<file path="src/rtl/bus_arbiter.sv">
// bus_arbiter: round-robin single-owner word bus with lock bursts; sources (src_req/src_lock/src_data/src_dst) in, registered src_gnt/bus_data/bus_valid/bus_owner/dst_ld/bus_err out
module bus_arbiter #(
  parameter int word_width = 32,
  parameter int num_src = 4,
  parameter int num_dst = 4,
  parameter int src_idx_w = 2
) (
  input  logic                          clk,
  input  logic                          reset,
  input  logic [num_src-1:0]            src_req,
  input  logic [num_src-1:0]            src_lock,
  input  logic [num_src*word_width-1:0] src_data,
  input  logic [num_src*num_dst-1:0]    src_dst,
  output logic [num_src-1:0]            src_gnt,
  output logic [word_width-1:0]         bus_data,
  output logic                          bus_valid,
  output logic [src_idx_w-1:0]          bus_owner,
  output logic [num_dst-1:0]            dst_ld,
  output logic                          bus_err
);
  typedef enum logic [1:0] {IDLE, OWN, LOCKED} state_t;
  state_t state, state_nx;
  logic [src_idx_w-1:0] rr_ptr, rr_nx, win, cand;
  logic found, keep, one_hot;
  logic [num_dst-1:0] wdst;
  logic [word_width-1:0] wdata;
  always_comb begin
    keep = state == LOCKED && src_req[bus_owner] && src_lock[bus_owner];
    win = bus_owner;
    found = keep;
    cand = '0;
    for (int j = num_src - 1; j >= 0; j--) begin
      cand = src_idx_w'((int'(rr_ptr) + j) % num_src);
      if (!keep && src_req[cand]) begin
        win = cand;
        found = 1'b1;
      end
    end
    wdata = src_data[win * word_width +: word_width];
    wdst = src_dst[win * num_dst +: num_dst];
    one_hot = $onehot(wdst);
    state_nx = !found ? IDLE : src_lock[win] ? LOCKED : OWN;
    rr_nx = found && !keep ? src_idx_w'((int'(win) + 1) % num_src) : rr_ptr;
  end
  always_ff @(posedge clk) begin
    if (reset) begin
      state <= IDLE;
      rr_ptr <= '0;
      src_gnt <= '0;
      bus_data <= '0;
      bus_valid <= 1'b0;
      bus_owner <= '0;
      dst_ld <= '0;
      bus_err <= 1'b0;
    end else begin
      state <= state_nx;
      rr_ptr <= rr_nx;
      src_gnt <= found ? num_src'(1) << win : '0;
      bus_data <= found ? wdata : '0;
      bus_valid <= found;
      bus_owner <= found ? win : '0;
      dst_ld <= found && one_hot ? wdst : '0;
      bus_err <= found && !one_hot;
    end
  end
endmodule

</file>
<file path="config.mk">
export PLATFORM = asap7
export DESIGN_NAME = bus_arbiter
export DESIGN_NICKNAME = d
export VERILOG_FILES = /design/src/rtl/bus_arbiter.sv
export SDC_FILE = /design/constraint.sdc
export NUM_CORES = 1
export LEC_CHECK = 0
export BUFFER_PORTS_ARGS = -buffer_cell BUFx2_ASAP7_75t_R
export CORE_ASPECT_RATIO = 1.25
export CORE_MARGIN = 1.5
export CORE_UTILIZATION = 45
export CORNER = WC
export DETAILED_ROUTE_END_ITERATION = 12
export GPL_ROUTABILITY_DRIVEN = 0
export PLACE_DENSITY = 0.82
export SLEW_MARGIN = 25
export SYNTH_ARGS = -nofsm -noshare
export SYNTH_HDL_FRONTEND = slang
export SYNTH_SLANG_ARGS = --single-unit
export TNS_END_PERCENT = 10
</file>
<file path="constraint.sdc">
# times in ps, capacitances in fF
create_clock -name clk -period 710 [get_ports clk]
set_input_delay 71 -clock clk [delete_from_list [all_inputs] [get_ports clk]]
set_output_delay 71 -clock clk [all_outputs]
set_load 2 [all_outputs]
</file>
Word level (Yosys, flattened, before mapping)
Index checks and enable logic that the tools add are counted.
{"block": "totals", "input_bits": 154, "reg_bits": 48, "out_inout_bits": 44, "elab_cells": 64}
{"block": "classes", "n_addsub": 7, "n_eq_ne": 2, "magnitude_cmp": 6, "n_bitwise": 2, "n_shift": 3, "n_mux": 23, "n_reduce_logical": 13}
{"op": "$shiftx 128x8->32", "count": 1}
{"op": "$lt 2x3->1 const B", "count": 6}
{"op": "$shiftx 16x5->4", "count": 1}
{"op": "$bmux 1 s2", "count": 7}
{"op": "$mux 1", "count": 11}
{"op": "$mux 2", "count": 5}
{"op": "$logic_and 1x1->1", "count": 9}
{"op": "$add 1x1->2", "count": 2}
{"op": "$add 2x1->2 const B", "count": 2}
{"op": "$add 2x2->2 const B", "count": 2}
{"op": "$reduce_or 2->1", "count": 2}
{"op": "$shl 1x2->4 const A", "count": 1}
{"op": "$add 2x2->3", "count": 1}
{"op": "$eq 3x1->1 const B", "count": 1}
{"op": "$eq 2x2->1 const B", "count": 1}
{"op": "$logic_not 1->1", "count": 2}
{"op": "$not 1->1", "count": 2}

Longest topological paths before layout
Gate-level depths: netlist (run 1).
{"block": "logic_depth", "ltp_word": 17, "depth_mapped": 13, "ltp_nobuf": 10}

Worst setup path before layout (run 1)
No wires, ideal clock.
{"block": "synth_path", "kind": "reg-to-reg", "from": "register rr_ptr[0]", "to": "register dst_ld[3]", "setup_ps": 30.0, "arrival_ps": 636.1, "n_path_buf": 0, "setup_slack_ps": 43.9, "stages_incl_launch_ff": 11, "synth_period_minus_slack_ps": 666.1, "required_time_ps": 680.0, "cell_sequence": "DFFHQNx1 INVx1 OA211x2 OR2x2 AO221x1 AO22x1 OA211x2 OR4x1 OR3x1 OR4x1 NOR2x1"}
{"block": "synth_between", "elab_chain_len": 15, "elab_cells_between_ends": 31, "classes_between": "add/sub (6); eq/ne (1); shift (1); mux (16); bitwise (1); reduce/logical (6)"}
{"element": "start, declared", "line_no": "23", "source": "logic [src_idx_w-1:0] rr_ptr, rr_nx, win, cand;"}
{"element": "start signal, assigned", "line_no": "57", "source": "rr_ptr <= rr_nx;"}
{"element": "$add 2x2->2", "line_no": "33", "source": "cand = src_idx_w'((int'(rr_ptr) + j) % num_src);"}
{"element": "$bmux 1 s2", "line_no": "34", "source": "if (!keep && src_req[cand]) begin"}
{"element": "$mux 1 (not written as such)", "line_no": "34"}
{"element": "$logic_and 1x1->1", "line_no": "34"}
{"element": "$mux 2 (4 in a row)", "line_no": "34"}
{"element": "$shiftx 16x5->4", "line_no": "40", "source": "wdst = src_dst[win * num_dst +: num_dst];"}
{"element": "$add 1x1->2 (not written as such)", "line_no": "41", "source": "one_hot = $onehot(wdst);"}
{"element": "$add 2x2->3 (not written as such)", "line_no": "41"}
{"element": "$eq 3x1->1", "line_no": "41"}
{"element": "$logic_and 1x1->1", "line_no": "62", "source": "dst_ld <= found && one_hot ? wdst : '0;"}
{"element": "$not 1->1 (no source line)"}
{"element": "$reduce_or 2->1 (no source line)"}
{"element": "end signal, assigned", "line_no": "62"}
{"element": "end, declared", "line_no": "18", "source": "output logic [num_dst-1:0] dst_ld,"}
Several ways; a longest one is shown, not always the timed one. The select of a mux whose other input is x is not followed.
A chain may end at the register's enable or synchronous reset.

Worst setup path in the final report (run 1)
{"block": "layout_path", "from": "register bus_owner[0]", "to": "register dst_ld[3]"}
{"block": "layout_between", "elab_chain_len": 17, "elab_cells_between_ends": 27, "classes_between": "add/sub (3); eq/ne (1); shift (1); mux (12); bitwise (1); reduce/logical (9)"}
{"element": "start, declared", "line_no": "17", "source": "output logic [src_idx_w-1:0] bus_owner,"}
{"element": "start signal, assigned", "line_no": "61", "source": "bus_owner <= found ? win : '0;"}
{"element": "$bmux 1 s2", "line_no": "28", "source": "keep = state == LOCKED && src_req[bus_owner] && src_lock[bus_owner];"}
{"element": "$mux 1 (not written as such)", "line_no": "28"}
{"element": "$logic_and 1x1->1 (2 in a row)", "line_no": "28"}
{"element": "$logic_not 1->1", "line_no": "34"}
{"element": "$logic_and 1x1->1", "line_no": "34"}
{"element": "$mux 2 (4 in a row)", "line_no": "34"}
{"element": "$shiftx 16x5->4", "line_no": "40"}
{"element": "$add 1x1->2 (not written as such)", "line_no": "41"}
{"element": "$add 2x2->3 (not written as such)", "line_no": "41"}
{"element": "$eq 3x1->1", "line_no": "41"}
{"element": "$logic_and 1x1->1", "line_no": "62"}
{"element": "$not 1->1 (no source line)"}
{"element": "$reduce_or 2->1 (no source line)"}
Several ways; a longest one is shown, not always the timed one. The select of a mux whose other input is x is not followed.

==> impl_metrics.toml, run 1 <==
[detailed_routing]
drc_errors = 0
wl_um = 1361
viasPerCell = 6.737
wl_per_cell_um = 2.157
vias = 4251
drtAntennaViolNets = 0
dr.pass1.iters = 4
initialDrtViolationCount = 113

[floorplanning]
die_height_um = 13.75
start_util_pct = 46.01
std_cell_rows = 39
core_sq_um = 90.41
die_area_sq_um = 159.5
die_w_um = 11.60
io_pins = 198

[cells_and_area]
antennaDiodeCount = 0
drive_gt1_share_pct = 53.53
mostFrequentLayoutCells = "BUFx2, INVx1, DFFHQNx1, AO32x1, AO21x1"
nets = 706
fillers = 508
final_common_cell = "BUFx2"
area_growth_pct = 43.64

[logic_synthesis]
synth-simple-area-share_pct = 17.35
synth_warnings = 1
synth_area_sq_um = 41.60
synth-compound-area-share_pct = 37.47
synthAdderAreaFrac_pct = 0
synth_area_per_cell_sq_um = 0.1213
ys_seq_area_share_pct = 33.65
synth_cell_types = 29
ys_ff_latch = 48
yosys.area.top_type = "DFFHQNx1"
ys_top_cells_by_area = "DFFHQNx1, AO32x1, AO221x1"
synthXorXnorAreaFrac_pct = 0.3856
synth_cells = 343
synth_comb_area_leader = "compound AO/OA/AOI/OAI gates"
yosysTopAreaCellShare_pct = 33.65
syn-num-nets = 497

[timing]
period_share_pct = 96.17
worst_slew_pin_slew_ps = 168.0
slew-limit-headroom_pct = 47.51
holdWs_ps = 10.63
finalHoldViolCount = 0
period_minus_slack_ps = 682.8
rsz0062_at_grt = "false"
timing.final.max_slew_violations = 0
max_freq_ghz = 1.465
tns_ps = 0
setup_viol = 0
fin_skew_ps = 8.248

[pwr]
p_leak_nw = 690.5
finalPower_w = 0.0004941
ir_worst_vdd_mv = 3.110
power.density_mw_per_mm2 = 8270

[cts]
tritoncts = "done"
path_clk_slew_ps = 67
htree_levels = 2
cts_root_buf = "BUFx2"
numCtsBuffers = 5
clkSinkCount = 48
cts_buffer_depth = 2
clkLatencyLatePin_ps = 85

[critical_path]
crit_path_end_kind = "flip-flop"
required_ps = 773
cp.arrival_ps = 746
critPathKind = "flip-flop to flip-flop"
crit_fanout = 7
start_kind = "flip-flop"

[global_route]
grt_max_degree = 37
grt_pass1_wl_um = 2032
grt_usage_pct = 9.840
grt_pass1_vias = 3913
overflow = 0

[placed_design]
portBuffers = 197
dp_hpwl_um = 1136

[run_status]
status = "finished clean"

[flow_run]
cap_viol_max_count = 0

[hold_path]
hp-class = "input pin to flip-flop"
final timing paths:
path                startpoint            to  slack (ps)  cells past startpoint
setup / recovery  bus_owner[0]     dst_ld[3]          27                     12
hold / removal    src_data[46]  bus_data[14]          11                      2
setup reg to reg  bus_owner[0]     dst_ld[3]          27                     12
hold reg to reg      rr_ptr[0]     rr_ptr[0]         145                      2
critical path, cell delays in order (launching register included):
cell and delay (ps):
DFFHQNx1 120, AND2x2 49, AO32x1 55, AOI22x1 52, BUFx3 46, AND2x2 32, OAI21x1 34, BUFx6f 40
AND4x1 25, OR4x1 67, OR3x1 53, OR4x1 68, NOR2x1 18
Yosys cell counts (all sizes together):
cell,number
AO21,27
AND2,20
OR2,6
AO32,33
OAI22,1
XNOR2,1
AO221,24
OR4,6
OR3,6
DFFHQN,48
NAND2,13
OA21,8
OA211,17
INV,59
AND4,10
AO211,3
NOR2,6
AOI22,3
OAI21,5
AOI211,2
AO22,3
AOI21,4
AND3,12
BUF,26
report_power, final:
part	switching, W	internal (W)
clock	0.0000199	0.0000198
combinational	0.000164	0.000166
sequential	0.00000933	0.000114
total	0.000193	0.000300
repair_timing:
action | 4_1_cts | 5_1_grt
resized for setup | 0 | 5
pin swaps | 1 | 8
endpoints found under the hold margin | 0 | 0
setup buffers | 3 | 11
hold buffers | 0 | 0
endpoints found under the setup margin | 5 | 28
per-stage QoR:
| step | instances | instance area, sq um | utilization (%) | setup slack, ps |
|---|---|---|---|---|
| CTS | 620 | 58.74 | 64.97 | 2.406 |
| floorplan | 343 | 41.60 | - | 43.91 |
| global route | 631 | 59.75 | 66.09 | 0.4308 |
| detailed placement | 609 | 57.53 | 63.63 | 3.690 |
| finish | 631 | 59.75 | 66.09 | 27.22 |
| global placement | 609 | 57.53 | 63.63 | 19.63 |
cell type report:
cell class                      instances  area, sq um  area share, %
Sequential cell                        48        14.01          23.45
Clock buffer                            8       0.9914          1.659
Multi-Input combinational cell        210        23.04          38.56
Inverter                               59        2.610          4.368
Tap cell                               78        2.274          3.807
Timing Repair Buffer                  228        16.83          28.16
routing by layer:
layer	global-route usage, %	vias up	wire, um
M7	0	-	0
M6	0	0	0
M5	5.191	0	119
M4	6.252	101	230
M3	18.67	374	596
M2	18.57	2092	414
M1	-	1684	-
sequential cells by signal (all words and copies together) (netlist names):
signal and count:
bus_owner 2, bus_data 32, bus_err 1, state 2
src_gnt 4, rr_ptr 2, dst_ld 4, bus_valid 1
cell families (layout without fill, tap and decap cells):
family | after synthesis | count (layout)
flip-flops | 48 | 48
buffers and inverters | 85 | 295
AND/OR/NAND/NOR | 79 | 79
XOR/XNOR | 1 | 1
AO/OA/AOI/OAI | 130 | 130
Note: power is estimated with default switching activity, not from simulation.
==> inputs of run 2 (changes only) <==
--- a/config.mk
+++ b/config.mk
@@ -6,7 +6,6 @@
 export NUM_CORES = 1
 export LEC_CHECK = 0
 export BUFFER_PORTS_ARGS = -buffer_cell BUFx2_ASAP7_75t_R
-export CORE_ASPECT_RATIO = 1.25
 export CORE_MARGIN = 1.5
 export CORE_UTILIZATION = 45
 export CORNER = WC
==> run 2 against run 1 <==
  * Core utilization shrank 1.8 points
  * Power down 4.7%
  * Sequential share of layout area up 0.66 points
  * Largest power group unchanged
==> impl_metrics.toml, run 2 (same netlist as run 1, synthesis figures left out) <==
[global_route]
grt_max_degree = 37
grt_pass1_wl_um = 2086
overflow = 0
grt_pass1_vias = 3960
grt_usage_pct = 10.09

[cts]
path_clk_slew_ps = 76
clkSinkCount = 48
cts_buffer_depth = 2
numCtsBuffers = 5
tritoncts = "done"
clkLatencyLatePin_ps = 85
cts_root_buf = "BUFx2"
htree_levels = 2

[cells_and_area]
multiInputGateArea_sq_um = 23.05
nets = 690
mostFrequentLayoutCells = "BUFx2, INVx1, DFFHQNx1, AO32x1, AO21x1"
reg.largest.list = "bus_data x32, dst_ld x4, src_gnt x4"
seqCellArea_sq_um = 14.00
largest_reg_flops = 32
final_core_util_pct = 64.28
antennaDiodeCount = 0
largest_register = "bus_data"
drive_gt1_share_pct = 52.14
area_growth_pct = 39.57
final_common_cell = "BUFx2"
fillers = 534

[timing]
period_share_pct = 97.10
setup_viol = 0
max_freq_ghz = 1.451
worst_slew_pin_slew_ps = 141.7
slew-limit-headroom_pct = 55.73
rsz0062_at_grt = "false"
fin_skew_ps = 10.97
holdWs_ps = 6.365
tns_ps = 0
finalHoldViolCount = 0
layout_setup_ws_ps = 20.61
timing.final.max_slew_violations = 0
period_minus_slack_ps = 689.4

[detailed_routing]
wl_per_cell_um = 2.257
viasPerCell = 6.972
wl_m2_um = 461
wl_um = 1370
wl_m3_um = 574
wl_m4_um = 231
drc_errors = 0
vias = 4232
initialDrtViolationCount = 96
drtAntennaViolNets = 0
dr.pass1.iters = 4

[placed_design]
portBuffers = 197
dp_hpwl_um = 1131
pre_cts_slack_ps = -17.71

[critical_path]
critPathKind = "flip-flop to flip-flop"
cpPeakStageDelay_ps = 115
cp.arrival_ps = 757
r2r_cells = 12
crit_chain = "AND2x2 -> AO32x1 -> AOI22x1 -> BUFx3 -> AND2x2 -> OAI21x1 -> BUFx2 -> AND4x1 -> OR4x1 -> OR3x1 -> OR4x1 -> NOR2x1"
r2r-start = "bus_owner[0]"
critPathTopFamily = "simple AND/OR/NAND/NOR gates"
crit_fanout = 8
slowest_stage = "DFFHQNx1"
r2r_slack_ps = 21
crit_buf_inv = 2
required_ps = 778
crit_path_end_kind = "flip-flop"
timing.rr.end = "dst_ld[3]"
cp-startpoint = "bus_owner[0]"
start_kind = "flip-flop"

[pwr]
finalPower_w = 0.0004711
ir_worst_vdd_mv = 2.499
swShare_pct = 40.70
power.density_mw_per_mm2 = 8115
pwr-share-clk_pct = 6.3
switchingPower_w = 0.0001918
p_int_w = 0.0002787
pwr-share-seq_pct = 25.9
p_comb_share_pct = 67.8
p_leak_nw = 666.7

[floorplanning]
std_cell_rows = 35
die_area_sq_um = 159.1
io_pins = 198
die_w_um = 12.61
core_sq_um = 90.32
die_height_um = 12.61
start_util_pct = 46.05

[hold_path]
hp-start = "src_data[55]"
hp-class = "input pin to flip-flop"
hold_depth = 2
holdPathEnd = "bus_data[23]"

[run_status]
status = "finished clean"

[flow_run]
cap_viol_max_count = 0
[run 2: how the worst max path moves through the flow]
stage	endpoint	slack (ps)	cells after the start
2_1_floorplan	dst_ld[3]	44	10
3_3_place_gp	bus_data[25]	-5	11
3_5_place_dp	bus_data[29]	-18	10
6_report	dst_ld[3]	21	12
4_1_cts	bus_data[29]	2	10
5_1_grt	dst_ld[3]	3	12
[run 2: per-layer routing]
layer  track usage (%)  share of wire (%)  up-vias
M1                   -                  -     1652
M2               21.37                 34     2096
M3               18.67                 42      396
M4               5.452                 17       88
M5               4.142                7.4        0
M6                   0                  0        0
M7                   0                  0        -
[run 2: layout make-up]
cell class                      instances  share of cell area [%]
Clock inverter                          2                  0.3014
Multi-Input combinational cell        210                   39.70
Clock buffer                            6                  0.8287
Timing Repair Buffer                  212                   27.05
Sequential cell                        48                   24.11
Tap cell                               70                   3.516
Inverter                               59                   4.495
[run 2: what timing repair did]
action / 4_1_cts / 5_1_grt
pin swaps: 1 / 3
gates cloned: 0 / 0
gates resized for setup: 2 / 3
setup endpoints to repair: 32 / 33
hold buffers: 0 / 1
setup buffers: 4 / 2
endpoints found under the hold margin: 0 / 1
[run 2: metrics by stage]
stage,std cells,instance area (sq um)
after global placement,592,56.75
after global routing,607,58.06
after CTS,604,57.77
after detailed placement,592,56.75
after floorplan,343,41.60
final,607,58.06
[run 2: power by group through the flow]
stage | Combinational [W] | Sequential, W | Clock, W
floorplan | 0.000261 | 0.000124 | 0
global placement | 0.000310 | 0.000125 | 0
detailed placement | 0.000313 | 0.000125 | 0
CTS | 0.000319 | 0.000122 | 0.0000303
global route | 0.000336 | 0.000123 | 0.0000323
finish | 0.000319 | 0.000122 | 0.0000299
